--- src/rtl/qpu_exu_oitf.sv ---
`default_nettype none
//============================================================================
// Module   : qpu_exu_oitf
// Brief    : Outstanding-instruction track FIFO for long-pipe operations.
//            Tracks the destination register and qubit list of each
//            instruction still in flight, and reports hazards to dispatch.
// Revision : 1.0 - initial release
//============================================================================

`ifndef QPU_RFIDX_REAL_WIDTH
`define QPU_RFIDX_REAL_WIDTH 5
`endif
`ifndef QPU_QUBIT_NUM
`define QPU_QUBIT_NUM 4
`endif

module qpu_exu_oitf #(
  parameter int OITF_DEPTH = 4
) (
  input  logic                              clk,
  input  logic                              rst_n,
  // dispatch / allocate side
  input  logic                              dis_ena,
  output logic                              dis_ready,
  input  logic                              disp_i_rs1en,
  input  logic                              disp_i_rs2en,
  input  logic                              disp_i_rdwen,
  input  logic                              disp_i_qfren,
  input  logic [`QPU_RFIDX_REAL_WIDTH-1:0]  disp_i_rs1idx,
  input  logic [`QPU_RFIDX_REAL_WIDTH-1:0]  disp_i_rs2idx,
  input  logic [`QPU_RFIDX_REAL_WIDTH-1:0]  disp_i_rdidx,
  input  logic [`QPU_QUBIT_NUM-1:0]         disp_i_qubitlist,
  // hazard indications
  output logic                              oitfrd_match_disprs1,
  output logic                              oitfrd_match_disprs2,
  output logic                              oitfrd_match_disprd,
  output logic                              oitfqf_match_dispql,
  // retire side
  input  logic                              ret_ena,
  output logic                              ret_rdwen,
  output logic [`QPU_RFIDX_REAL_WIDTH-1:0]  ret_rdidx,
  output logic                              ret_qfren,
  output logic [`QPU_QUBIT_NUM-1:0]         ret_qubitlist,
  // pointers and status
  output logic [$clog2(OITF_DEPTH)-1:0]     dis_ptr,
  output logic [$clog2(OITF_DEPTH)-1:0]     ret_ptr,
  output logic                              oitf_empty
);

  localparam int c_PTR_W = $clog2(OITF_DEPTH);
  localparam logic [c_PTR_W-1:0] c_LAST = c_PTR_W'(OITF_DEPTH - 1);

  // Pointer state: index plus wrap flag distinguishing full from empty.
  logic [c_PTR_W-1:0] r_dis_ptr;
  logic [c_PTR_W-1:0] r_ret_ptr;
  logic               r_dis_flag;
  logic               r_ret_flag;

  // Entry storage; only valid bits are reset, payload is qualified by valid.
  logic [OITF_DEPTH-1:0]             r_vld;
  logic [OITF_DEPTH-1:0]             r_rdwen;
  logic [OITF_DEPTH-1:0]             r_qfren;
  logic [`QPU_RFIDX_REAL_WIDTH-1:0]  r_rdidx [OITF_DEPTH];
  logic [`QPU_QUBIT_NUM-1:0]         r_ql    [OITF_DEPTH];

  logic w_full;
  logic w_empty;
  logic w_alloc;
  logic w_ret;

  assign w_empty = (r_dis_ptr == r_ret_ptr) && (r_dis_flag == r_ret_flag);
  assign w_full  = (r_dis_ptr == r_ret_ptr) && (r_dis_flag != r_ret_flag);

  // Readiness depends only on the registered full state, so a retire in the
  // same cycle never opens a slot for a dispatch in that cycle.
  assign dis_ready  = ~w_full;
  assign oitf_empty = w_empty;
  assign w_alloc    = dis_ena & ~w_full;
  assign w_ret      = ret_ena & ~w_empty;

  assign dis_ptr = r_dis_ptr;
  assign ret_ptr = r_ret_ptr;

  // Pointer advance and valid-bit bookkeeping, cleared asynchronously.
  always_ff @(posedge clk or negedge rst_n) begin
    if (!rst_n) begin
      r_dis_ptr  <= '0;
      r_ret_ptr  <= '0;
      r_dis_flag <= 1'b0;
      r_ret_flag <= 1'b0;
      r_vld      <= '0;
    end else begin
      if (w_alloc) begin
        r_vld[r_dis_ptr] <= 1'b1;
        if (r_dis_ptr == c_LAST) begin
          r_dis_ptr  <= '0;
          r_dis_flag <= ~r_dis_flag;
        end else begin
          r_dis_ptr <= r_dis_ptr + 1'b1;
        end
      end
      // Allocate and retire never target the same slot: that would need the
      // FIFO to be both not-full and not-empty at equal pointers.
      if (w_ret) begin
        r_vld[r_ret_ptr] <= 1'b0;
        if (r_ret_ptr == c_LAST) begin
          r_ret_ptr  <= '0;
          r_ret_flag <= ~r_ret_flag;
        end else begin
          r_ret_ptr <= r_ret_ptr + 1'b1;
        end
      end
    end
  end

  // Capture the dispatched instruction's payload into the allocated slot.
  always_ff @(posedge clk) begin
    if (w_alloc) begin
      r_rdwen[r_dis_ptr] <= disp_i_rdwen;
      r_qfren[r_dis_ptr] <= disp_i_qfren;
      r_rdidx[r_dis_ptr] <= disp_i_rdidx;
      r_ql[r_dis_ptr]    <= disp_i_qubitlist;
    end
  end

  // Head entry is presented to writeback without a register stage.
  assign ret_rdwen     = r_rdwen[r_ret_ptr];
  assign ret_qfren     = r_qfren[r_ret_ptr];
  assign ret_rdidx     = r_rdidx[r_ret_ptr];
  assign ret_qubitlist = r_ql[r_ret_ptr];

  // Per-entry hazard comparisons against the instruction at dispatch.
  logic [OITF_DEPTH-1:0] w_rs1_hit;
  logic [OITF_DEPTH-1:0] w_rs2_hit;
  logic [OITF_DEPTH-1:0] w_rd_hit;
  logic [OITF_DEPTH-1:0] w_ql_hit;

  genvar gi;
  generate
    for (gi = 0; gi < OITF_DEPTH; gi++) begin : g_entry
      logic w_wr_live;
      assign w_wr_live     = r_vld[gi] & r_rdwen[gi];
      assign w_rs1_hit[gi] = w_wr_live & (r_rdidx[gi] == disp_i_rs1idx);
      assign w_rs2_hit[gi] = w_wr_live & (r_rdidx[gi] == disp_i_rs2idx);
      assign w_rd_hit[gi]  = w_wr_live & (r_rdidx[gi] == disp_i_rdidx);
      assign w_ql_hit[gi]  = r_vld[gi] & r_qfren[gi] &
                             (|(r_ql[gi] & disp_i_qubitlist));
    end
  endgenerate

  assign oitfrd_match_disprs1 = disp_i_rs1en & (|w_rs1_hit);
  assign oitfrd_match_disprs2 = disp_i_rs2en & (|w_rs2_hit);
  assign oitfrd_match_disprd  = disp_i_rdwen & (|w_rd_hit);
  assign oitfqf_match_dispql  = |w_ql_hit;

endmodule

`default_nettype wire
--- config.mk ---
export PLATFORM = asap7
export DESIGN_NAME = qpu_exu_oitf
export DESIGN_NICKNAME = d
export VERILOG_FILES = /design/src/rtl/qpu_exu_oitf.sv
export SDC_FILE = /design/constraint.sdc
export NUM_CORES = 1
export LEC_CHECK = 0
export BUFFER_PORTS_ARGS = -buffer_cell BUFx4_ASAP7_75t_R
export CORE_MARGIN = 1
export CORE_UTILIZATION = 50
export CORNER = TC
export DETAILED_ROUTE_END_ITERATION = 8
export PLACE_DENSITY = 0.81
export SKIP_LAST_GASP = 1
export SYNTH_ARGS = -nofsm -noshare
export SYNTH_HDL_FRONTEND = slang
export SYNTH_SLANG_ARGS = --single-unit
--- constraint.sdc ---
# times in ps, capacitances in fF
create_clock -name clk -period 690 [get_ports clk]
set_clock_uncertainty 15 [all_clocks]
set_input_delay 138 -clock clk [delete_from_list [all_inputs] [get_ports clk]]
set_output_delay 138 -clock clk [all_outputs]
set_load 1 [all_outputs]
# After elaboration in Yosys (flattened, before gate mapping)
# Memory sizes are Yosys's and may differ from the RTL's.
# Cells that the tools add are included.
[op_classes] n_reduce_logical=14 bitwise=40 n_addsub=2 order_cmp=4 n_eq_ne=17 muxes=16
[ops] op="equality test 5 bit" n=12
[ops] op="OR reduction 4 bit" n=8
[ops] op="AND 1 bit" n=29
[ops] op="AND 4 bit" n=5
[ops] op="bitwise mux 4 bit" n=2
[ops] op="two-way mux 4 bit" n=2
[ops] op="< comparator 2 x 3 -> 1 bit (second input constant)" n=2
[ops] op="two-way mux 1 bit" n=6
[ops] op="adder 2 x 1 -> 2 bit (second input constant)" n=2
[ops] op="binary-select mux 1 bit (select 2 bit)" n=2
[ops] op="demux 1 bit (select 2 bit)" n=2
[ops] op="equality test 2 bit (second input constant)" n=2
[ops] op=">= comparator 2 x 1 -> 1 bit (second input constant)" n=2
[ops] op="logical AND 1 bit" n=4
[ops] op="two-way mux 2 bit" n=2
[ops] op="NOT 1 bit" n=4
[ops] op="NOT 4 bit" n=1
[ops] op="OR 4 bit" n=1
[ops] op="AND reduction 2 bit" n=2
[ops] op="equality test 2 bit" n=1
[ops] op="equality test 1 bit" n=1
[ops] op="inequality test 1 bit" n=1
[totals] out_inout_bits=21 mem_count=2 mem_bits_rw=36 elab_cells=102 register_bits=18
[memory_table] memory="r_rdidx" words=4 width=5 rd=5 rd_ports_with_merged_regs=0 wr=1 line_no="63" rtl="logic [`QPU_RFIDX_REAL_WIDTH-1:0] r_rdidx [OITF_DEPTH];"
[memory_table] memory="r_ql" words=4 width=4 rd=5 rd_ports_with_merged_regs=0 wr=1 line_no="64" rtl="logic [`QPU_QUBIT_NUM-1:0] r_ql [OITF_DEPTH];"

# Longest topological paths before layout
# Gate-level depths: netlist of the first run.
[depth] depth_word=8 mapped_depth=6

# Worst setup path after synthesis of the first run
# No wires, ideal clock.
[synth_path] kind="input port to output port" start="in disp_i_rdidx[3]" end="out oitfrd_match_disprd" arrival_ps=284.2 required_ps=537.0 path_slack_ps=252.8 cell_stages=5 path_cell_list="BUFx2 XOR2x2 AND5x1 AO22x1 OA21x2"
[synth_between] elab_chain_cells=4
[synth_rtl] element="start: declaration" line_no="31" rtl="input logic [`QPU_RFIDX_REAL_WIDTH-1:0] disp_i_rdidx,"
[synth_rtl] element="equality test 5 bit" line_no="145" rtl="assign w_rd_hit[gi] = w_wr_live & (r_rdidx[gi] == disp_i_rdidx);"
[synth_rtl] element="AND 1 bit" line_no="145"
[synth_rtl] element="OR reduction 4 bit *" line_no="153" rtl="assign oitfrd_match_disprd = disp_i_rdwen & (|w_rd_hit);"
[synth_rtl] element="AND 1 bit *" line_no="153"
[synth_rtl] element="end: declaration" line_no="36" rtl="output logic oitfrd_match_disprd,"
# Mark *: on every way between the ends. The rest lies on a longest branch, timed or not.

# Worst setup path in the final report of the first run
[layout_path] start="reg r_ret_ptr[0], in the netlist ret_ptr[0]" end="out ret_rdidx[0]"
[layout_between] elab_chain_cells=1
[layout_rtl] element="start: declaration" line_no="55" rtl="logic [c_PTR_W-1:0] r_ret_ptr;"
[layout_rtl] element="start signal: assignment" line_no="110" rtl="r_ret_ptr <= r_ret_ptr + 1'b1;"
[layout_rtl] element="memory (4 x 5 bit)"
[layout_rtl] element="end: declaration" line_no="41" rtl="output logic [`QPU_RFIDX_REAL_WIDTH-1:0] ret_rdidx,"
# Every way passes these cells.

==> impl_metrics.env, run 1 <==
export IMPL_status="finished, final reports clean"
export IMPL_first_global_vias=3693
export IMPL_rows=38
export IMPL_rsz0062_at_grt="no"
export IMPL_dieArea_um2=153.3
export IMPL_numCtsBuffers=5
export IMPL_r2r_slack_ps=241
export IMPL_r2r_start="ret_ptr[0]"
export IMPL_gp_congestion=0.6062
export IMPL_postCtsSetupRepairBufs=0
export IMPL_first_pass_iters=3
export IMPL_hold_viol=0
export IMPL_ys_ff_latch=54
export IMPL_r2r_end="r_dis_flag"
export IMPL_synth_avg_cell_area_um2=0.1277
export IMPL_slew_viol_final=0
export IMPL_via_per_inst=7.238
export IMPL_synthTopCellsByArea="DFFHQNx1 24%, XOR2x2 10%, XNOR2x2 7.4%, DFFASRHQNx1 7.0%, AND3x1 6.8%"
export IMPL_grt_max_degree=51
export IMPL_p_leak_uw=0.04610
export IMPL_wire_per_inst_um=2.200
export IMPL_clk_latency_ps=59
export IMPL_yosysTopAreaCell="DFFHQNx1"
export IMPL_post_route_period_util_pct=74.32
export IMPL_r2r_cells=4
export IMPL_critPathMaxFanout=15
export IMPL_cp_end_kind="output pin"
export IMPL_numPortBuffers=47
export IMPL_synth_top_area_share_pct=23.82
export IMPL_clkTransAtPathRegs_ps=48
export IMPL_fmax_mhz=1950
export IMPL_period_minus_slack_ps=512.8
export IMPL_ys_types=34
export IMPL_fin_ws_ps=177.2
export IMPL_drtIter0Drc=90
export IMPL_fillers=533
export IMPL_yosysMostFrequentCell="INVx1"
export IMPL_drtAntennaViolNets=0
export IMPL_hold_path_depth=1
export IMPL_clockBufferDepth=2
export IMPL_ys_seq_area_share_pct=30.85
export IMPL_ctsHoldBuffers=0
export IMPL_grt_usage_pct=9.453
export IMPL_crit_required_ps=537
export IMPL_vdd_drop_max_mv=3.094
export IMPL_ys_flop_type="DFFHQNx1"
export IMPL_crit_start="ret_ptr[0]"
export IMPL_core_area_um2=105.8
export IMPL_syn2layout_area_growth_pct=9.418
export IMPL_hp_class="reg2reg"
export IMPL_setup_tns_ps=0
export IMPL_grt_pass1_wl_um=1846
export IMPL_nets=480
export IMPL_cts_root_buf="BUFx2"
export IMPL_power_density_nw_per_um2=11510
export IMPL_start_kind="register"
export IMPL_diodes=0
export IMPL_start_util_pct=50.91
export IMPL_die_h_um=12.38
export IMPL_maxCapViolations=0
export IMPL_die_w_um=12.38
export IMPL_cts_sinks=54
export IMPL_place_hpwl_um=858.9
export IMPL_overflow=0
export IMPL_worstMarginPinSlew_ps=201.5
export IMPL_timing_worst_setup_path_type="reg2out"
export IMPL_place_ws_ps=223.4
export IMPL_drc=0
export IMPL_htree_levels=2
export IMPL_synthArstFlopShare_pct=18.52
export IMPL_syn_area_um2=53.87
export IMPL_yosysWarnings=1
export IMPL_relSlewSlack_pct=37.02
export IMPL_setup_violations_final=0
export IMPL_synth_common_cells="52 x INVx1, 44 x DFFHQNx1, 42 x AND3x1, 39 x AO21x1, 34 x XOR2x2"
export IMPL_syn_inst=422
export IMPL_io_pins=48
export IMPL_cts_tree="done"
export IMPL_cts_resized=0
export IMPL_wl_um=1166
export IMPL_endpoint="ret_rdidx[0]"
export IMPL_num_vias=3836
export IMPL_arrival_ps=360
export IMPL_layout_drive_gt1_share_pct=40.75
==> power by group <==
part           total (uW)  internal (uW)  leakage, uW  switching (uW)
Combinational         400            231       0.0336             168
Sequential            238            175       0.0119            63.2
Clock                41.0           12.1     0.000622            28.8
Total                 678            418       0.0461             260
==> per-stage QoR <==
stage / hold WS [ps] / power (uW) / cell area [um^2] / util (%) / std cells
finish: 51.51 / 678.4 / 58.95 / 55.70 / 530
global route: 50.48 / 702.4 / 58.95 / 55.70 / 530
CTS: 51.43 / 678.6 / 58.95 / 55.70 / 530
detailed placement: 52.50 / 640.9 / 58.32 / 55.11 / 522
global placement: 52.99 / 636.2 / 58.32 / 55.11 / 522
floorplan: 47.15 / 574.6 / 54.27 / - / 431
==> final cells by class <==
type	instances	area [um^2]	share of cell area, %
clock buffers	7	0.5540	0.9399
clock inverters	1	0.07290	0.1237
inverters	52	2.274	3.859
multi-input cells	282	31.89	54.09
flip-flops and latches	54	16.62	28.20
well taps	76	2.216	3.760
tie cells	10	0.4374	0.7420
repair buffers	48	4.884	8.286
==> cells in the final DEF (no fill, tap or decap), drive strengths merged, types with 4 or more instances in the layout <==
| master | n |
|---|---|
| XOR2 | 34 |
| OA21 | 6 |
| NAND2 | 16 |
| AO21 | 66 |
| OR4 | 5 |
| INV | 53 |
| AND3 | 42 |
| AND4 | 7 |
| AOI22 | 6 |
| AND2 | 10 |
| DFFHQN | 44 |
| XNOR2 | 25 |
| OR3 | 4 |
| BUF | 55 |
| TIEHI | 10 |
| DFFASRHQN | 10 |
| AO22 | 10 |
| OR2 | 5 |
| OA211 | 16 |
| NOR2 | 16 |
==> critical path, cell delays in order (launching register included) <==
cell	delay (ps)
DFFASRHQNx1	116
INVx1	67
OA211x2	64
AO21x1	26
BUFx4	28
==> state kept, by name (all words and copies together), names as in the netlist <==
name        cells
r_ql           16
r_rdwen         4
ret_ptr         2
r_dis_flag      1
r_rdidx        20
r_ret_flag      1
r_vld           4
dis_ptr         2
r_qfren         4
==> worst min-delay path by stage <==
stage | start | to
after floorplan | r_vld[2] | r_vld[2]
after global placement | r_ql[0][2] | r_ql[0][2]
after detailed placement | r_ql[0][2] | r_ql[0][2]
after CTS | r_vld[2] | r_vld[2]
after global routing | rst_n | dis_ptr[0]
final | r_vld[2] | r_vld[2]
==> layer usage <==
| metal | GRT usage [%] | up-vias | wire (um) |
|---|---|---|---|
| M1 | - | 1469 | - |
| M3 | 20.99 | 242 | 604 |
| M4 | 1.921 | 30 | 99 |
| M7 | 0 | - | 0 |
| M5 | 1.579 | 0 | 20 |
| M6 | 0 | 0 | 0 |
| M2 | 21.02 | 2095 | 441 |
==> kinds of logic (layout without fill, tap and decap cells) <==
group	count (synthesis)	count (layout)	share of synthesized area (%)
and+or+nand+nor	109	109	18.65
AOI/OAI and AO/OA	114	114	22.98
other	1	10	0.08119
buffers and inverters	85	108	9.878
xor gates and xnor gates	59	59	17.56
DFF	54	54	30.85
Note: power is estimated with default switching activity, not from simulation.
==> run 2: changes to the inputs <==
Settings changed: ABC_AREA from default to 1, PLACE_DENSITY 0.81 to 0.8.
Clock period 690 ps to 520 ps, I/O delays scaled along.
==> impl_metrics.env, run 2 <==
export IMPL_status="finished, final reports clean"
export IMPL_post_route_period_util_pct=94.55
export IMPL_wl_um=1165
export IMPL_rsz0062_at_grt="no"
export IMPL_slew_viol_final=0
export IMPL_clockBufferDepth=2
export IMPL_fmax_mhz=2034
export IMPL_ys_seq_area_share_pct=28.08
export IMPL_synthArstFlopShare_pct=18.52
export IMPL_cp_end_kind="output pin"
export IMPL_cts_root_buf="BUFx4"
export IMPL_first_pass_iters=3
export IMPL_diodes=0
export IMPL_hold_viol=0
export IMPL_postCtsSetupRepairBufs=0
export IMPL_critPathMaxFanout=16
export IMPL_first_global_vias=3778
export IMPL_setup_violations_final=0
export IMPL_worstMarginPinSlew_ps=146.6
export IMPL_hp_class="in2async"
export IMPL_via_per_inst=6.475
export IMPL_die_h_um=12.88
export IMPL_fin_ws_ps=28.35
export IMPL_yosysWarnings=1
export IMPL_layout_drive_gt1_share_pct=23.54
export IMPL_setup_tns_ps=0
export IMPL_ys_ff_latch=54
export IMPL_ys_flop_type="DFFHQNx1"
export IMPL_numPortBuffers=47
export IMPL_yosysTopAreaCell="DFFHQNx1"
export IMPL_maxCapViolations=0
export IMPL_largest_register="r_rdidx"
export IMPL_final_cell_mix="72 x NAND2x1, 70 x NOR2x1, 58 x INVx1"
export IMPL_synth_top_area_share_pct=21.67
export IMPL_start_kind="register"
export IMPL_die_w_um=12.88
export IMPL_drtIter0Drc=40
export IMPL_synth_common_cells="72 x NAND2x1, 70 x NOR2x1, 58 x INVx1, 47 x OAI21x1, 44 x DFFHQNx1"
export IMPL_cts_resized=0
export IMPL_num_vias=3846
export IMPL_clk_latency_ps=60
export IMPL_final_common_cell="NAND2x1"
export IMPL_m4_length_um=77
export IMPL_grt_max_degree=24
export IMPL_gp_congestion=0.5795
export IMPL_drc=0
export IMPL_wire_per_inst_um=1.961
export IMPL_largest_register_ffs=20
export IMPL_cts_sinks=54
export IMPL_arrival_ps=373
export IMPL_vdd_drop_max_mv=4.275
export IMPL_htree_levels=2
export IMPL_place_ws_ps=108.1
export IMPL_core_area_um2=117.2
export IMPL_start_util_pct=50.50
export IMPL_grt_pass1_wl_um=1854
export IMPL_nets=540
export IMPL_numCtsBuffers=5
export IMPL_rows=40
export IMPL_clkTransAtPathRegs_ps=30
export IMPL_grt_usage_pct=8.838
export IMPL_yosysMostFrequentCell="NAND2x1"
export IMPL_top_regs="r_rdidx: 20 flops, r_ql: 16 flops"
export IMPL_syn_inst=481
export IMPL_p_leak_uw=0.04723
export IMPL_crit_required_ps=401
export IMPL_timing_worst_setup_path_type="reg2out"
export IMPL_cts_tree="done"
export IMPL_drtAntennaViolNets=0
export IMPL_overflow=0
export IMPL_relSlewSlack_pct=54.19
export IMPL_synthTopCellsByArea="DFFHQNx1 22%, XOR2x2 12%, NAND2x1 11%, NOR2x1 10%, OAI21x1 9.3%"
export IMPL_power_density_nw_per_um2=14200
export IMPL_dieArea_um2=165.9
export IMPL_syn_area_um2=59.20
export IMPL_wl_m3_um=625
export IMPL_synth_avg_cell_area_um2=0.1231
export IMPL_ctsHoldBuffers=0
export IMPL_place_hpwl_um=902.9
export IMPL_ys_types=27
export IMPL_io_pins=48
export IMPL_m2_length_um=436
export IMPL_period_minus_slack_ps=491.7
export IMPL_syn2layout_area_growth_pct=9.261
## run 2: worst max-delay path, stage by stage, from the launching register on
cell	delay [ps]
DFFASRHQNx1	124
NOR2x1	86
AO22x1	49
AO21x1	24
BUFx4	27
## run 2: stage by stage
step / cells / area [um^2] / utilization, % / power [uW] / hold WS (ps)
2_1_floorplan: 490 / 59.59 / - / 772.6 / 45.14
3_3_place_gp: 586 / 63.92 / 54.53 / 854.0 / 51.87
3_5_place_dp: 586 / 63.92 / 54.53 / 863.1 / 52.77
4_1_cts: 594 / 64.68 / 55.17 / 921.0 / 22.14
5_1_grt: 594 / 64.68 / 55.17 / 953.5 / 20.47
6_report: 594 / 64.68 / 55.17 / 918.6 / 22.50
## run 2: area by class of cell
type / count / area (um^2)
Clock buffer: 6 / 0.5832
Clock inverter: 2 / 0.1750
Fill cell: 628 / 52.55
Inverter: 58 / 2.537
Multi-Input combinational cell: 332 / 36.76
Sequential cell: 54 / 16.62
Tap cell: 80 / 2.333
Tie cell: 10 / 0.4374
Timing Repair Buffer: 52 / 5.234
## run 2: path summary, 6_finish.rpt
| check | cells after the start | slack [ps] | end | startpoint |
|---|---|---|---|---|
| worst max-delay path | 4 | 28 | ret_rdwen | ret_ptr[1] |
| worst min-delay path | 1 | 23 | ret_ptr[0] | rst_n |
| worst max register to register | 7 | 114 | r_rdidx[3][0] | ret_ptr[1] |
| worst min register to register | 1 | 51 | r_vld[3] | r_vld[3] |
| max in group asynchronous | 1 | 451 | dis_ptr[1] | rst_n |
| min in group clk | 1 | 51 | r_vld[3] | r_vld[3] |
## run 2: where the power goes
part           internal (uW)  switching, uW
clock network           21.5           40.2
registers                232           88.1
logic                    265            272
total                    518            400
## run 2: routing by layer
metal	up-vias	GRT usage, %	share of wire, %
M6	0	0	0
M2	2089	18.64	37
M1	1563	-	-
M5	0	1.948	2.1
M4	27	1.789	6.6
M7	-	0	0
M3	167	20.05	54
## run 2: kinds of logic (layout without fill, tap and decap cells)
family,count (synthesis),count (layout),synth area share [%]
AO/OA/AOI/OAI,112,112,21.63
buffers and inverters,94,118,9.754
flip-flops,54,54,28.08
XOR/XNOR,44,44,11.92
AND/OR/NAND/NOR,176,176,28.55
other,1,10,0.07389
==> run 3: changes to the inputs <==
Settings changed: CORE_ASPECT_RATIO from default to 1.75.
==> impl_metrics.env, run 3 (synthesis results as in run 2) <==
export IMPL_ctsHoldBuffers=0
export IMPL_crit_cells=4
export IMPL_htree_levels=2
export IMPL_cp_cell_sequence="NOR2x1 > AO22x1 > AO21x1 > BUFx4"
export IMPL_place_area_um2=64.59
export IMPL_core_area_um2=116.7
export IMPL_start_kind="register"
export IMPL_crit_required_ps=401
export IMPL_dp_cells=611
export IMPL_slew_viol_final=0
export IMPL_wire_per_inst_um=1.895
export IMPL_drtIter0Drc=45
export IMPL_die_w_um=10.23
export IMPL_period_minus_slack_ps=478.9
export IMPL_rsz0062_at_grt="no"
export IMPL_overflow=0
export IMPL_numCtsBuffers=5
export IMPL_first_pass_iters=2
export IMPL_syn2layout_area_growth_pct=10.34
export IMPL_top_regs="r_rdidx: 20 flops, r_ql: 16 flops"
export IMPL_num_vias=3880
export IMPL_arrival_ps=360
export IMPL_maxCapViolations=0
export IMPL_fin_ws_ps=41.14
export IMPL_grt_max_degree=24
export IMPL_status="finished, final reports clean"
export IMPL_cts_root_buf="BUFx4"
export IMPL_r2r_cells=6
export IMPL_cts_tree="done"
export IMPL_m2_length_um=345
export IMPL_hp_class="in2async"
export IMPL_instances_no_fill=619
export IMPL_fmax_mhz=2088
export IMPL_stdcell_area_um2=65.32
export IMPL_io_pins=48
export IMPL_numPortBuffers=47
export IMPL_cp_end_kind="output pin"
export IMPL_place_ws_ps=109.9
export IMPL_dieArea_um2=167.6
export IMPL_gp_congestion=0.6145
export IMPL_post_route_period_util_pct=92.09
export IMPL_rows=53
export IMPL_largest_register="r_rdidx"
export IMPL_cts_sinks=54
export IMPL_place_hpwl_um=950.1
export IMPL_m4_length_um=65
export IMPL_setup_violations_final=0
export IMPL_timing_worst_setup_path_type="reg2out"
export IMPL_worstMarginPinSlew_ps=140.8
export IMPL_cp_top_family="flip-flops"
export IMPL_start_util_pct=50.73
export IMPL_grt_usage_pct=9.020
export IMPL_clkTransAtPathRegs_ps=29
export IMPL_clk_latency_ps=59
export IMPL_power_density_nw_per_um2=14050
export IMPL_drc=0
export IMPL_crit_slowest_cell="DFFASRHQNx1"
export IMPL_final_cell_mix="72 x NAND2x1, 70 x NOR2x1, 58 x INVx1"
export IMPL_clockBufferDepth=2
export IMPL_critPathBufInv=1
export IMPL_via_per_inst=6.268
export IMPL_p_leak_uw=0.04700
export IMPL_relSlewSlack_pct=55.99
export IMPL_grt_pass1_wl_um=1854
export IMPL_layout_drive_gt1_share_pct=23.39
export IMPL_first_global_vias=3896
export IMPL_critical_path_max_stage_delay_ps=121
export IMPL_die_h_um=16.39
export IMPL_critPathMaxFanout=16
export IMPL_largest_register_ffs=20
export IMPL_cts_resized=0
export IMPL_nets=539
export IMPL_setup_tns_ps=0
export IMPL_wl_m3_um=708
export IMPL_wl_um=1173
export IMPL_vdd_drop_max_mv=3.574
export IMPL_hold_viol=0
export IMPL_diodes=0
export IMPL_postCtsSetupRepairBufs=0
export IMPL_final_common_cell="NAND2x1"
export IMPL_drtAntennaViolNets=0
run 3: changes by cell type in the layout (fill, tap and decap cells not counted), sizes merged:
cell	change
INV	-1
run 3: path summary, 6_finish.rpt:
check / start / endpoint / slack (ps)
worst max-delay path: ret_ptr[1] / ret_rdidx[1] / 41
worst min register to register: r_vld[1] / r_vld[1] / 51
min in group clk: r_vld[1] / r_vld[1] / 51
worst max register to register: ret_ptr[1] / r_dis_flag / 105
max in group asynchronous: rst_n / r_dis_flag / 451
worst min-delay path: rst_n / dis_ptr[1] / 24
run 3: layer usage:
metal  part of all wire (%)  global-route usage, %
M5                      4.5                  3.270
M7                        0                      0
M2                       29                  15.41
M3                       60                  22.64
M4                      5.5                  1.451
M6                        0                      0
run 3: cell type report:
class                           instances  area (um^2)
Fill cell                             654        51.37
Multi-Input combinational cell        332        36.76
Sequential cell                        54        16.62
Timing Repair Buffer                   51        5.147
Tap cell                              106        3.091
Inverter                               58        2.537
Clock buffer                            7       0.6561
Tie cell                               10       0.4374
Clock inverter                          1      0.07290
run 3: per-stage QoR:
step | power (uW) | hold WS, ps | utilization [%]
finish | 917.4 | 24.36 | 55.98
CTS | 919.2 | 23.53 | 55.98
floorplan | 772.6 | 45.14 | -
detailed placement | 862.8 | 52.51 | 55.35
global route | 949.8 | 20.60 | 55.98
global placement | 853.6 | 52.27 | 55.35
run 3: power breakdown:
part           switching, uW  total, uW  internal (uW)
Clock                   37.5       59.7           22.1
Sequential              88.7        320            232
Combinational            273        537            265
Total                    399        917            518
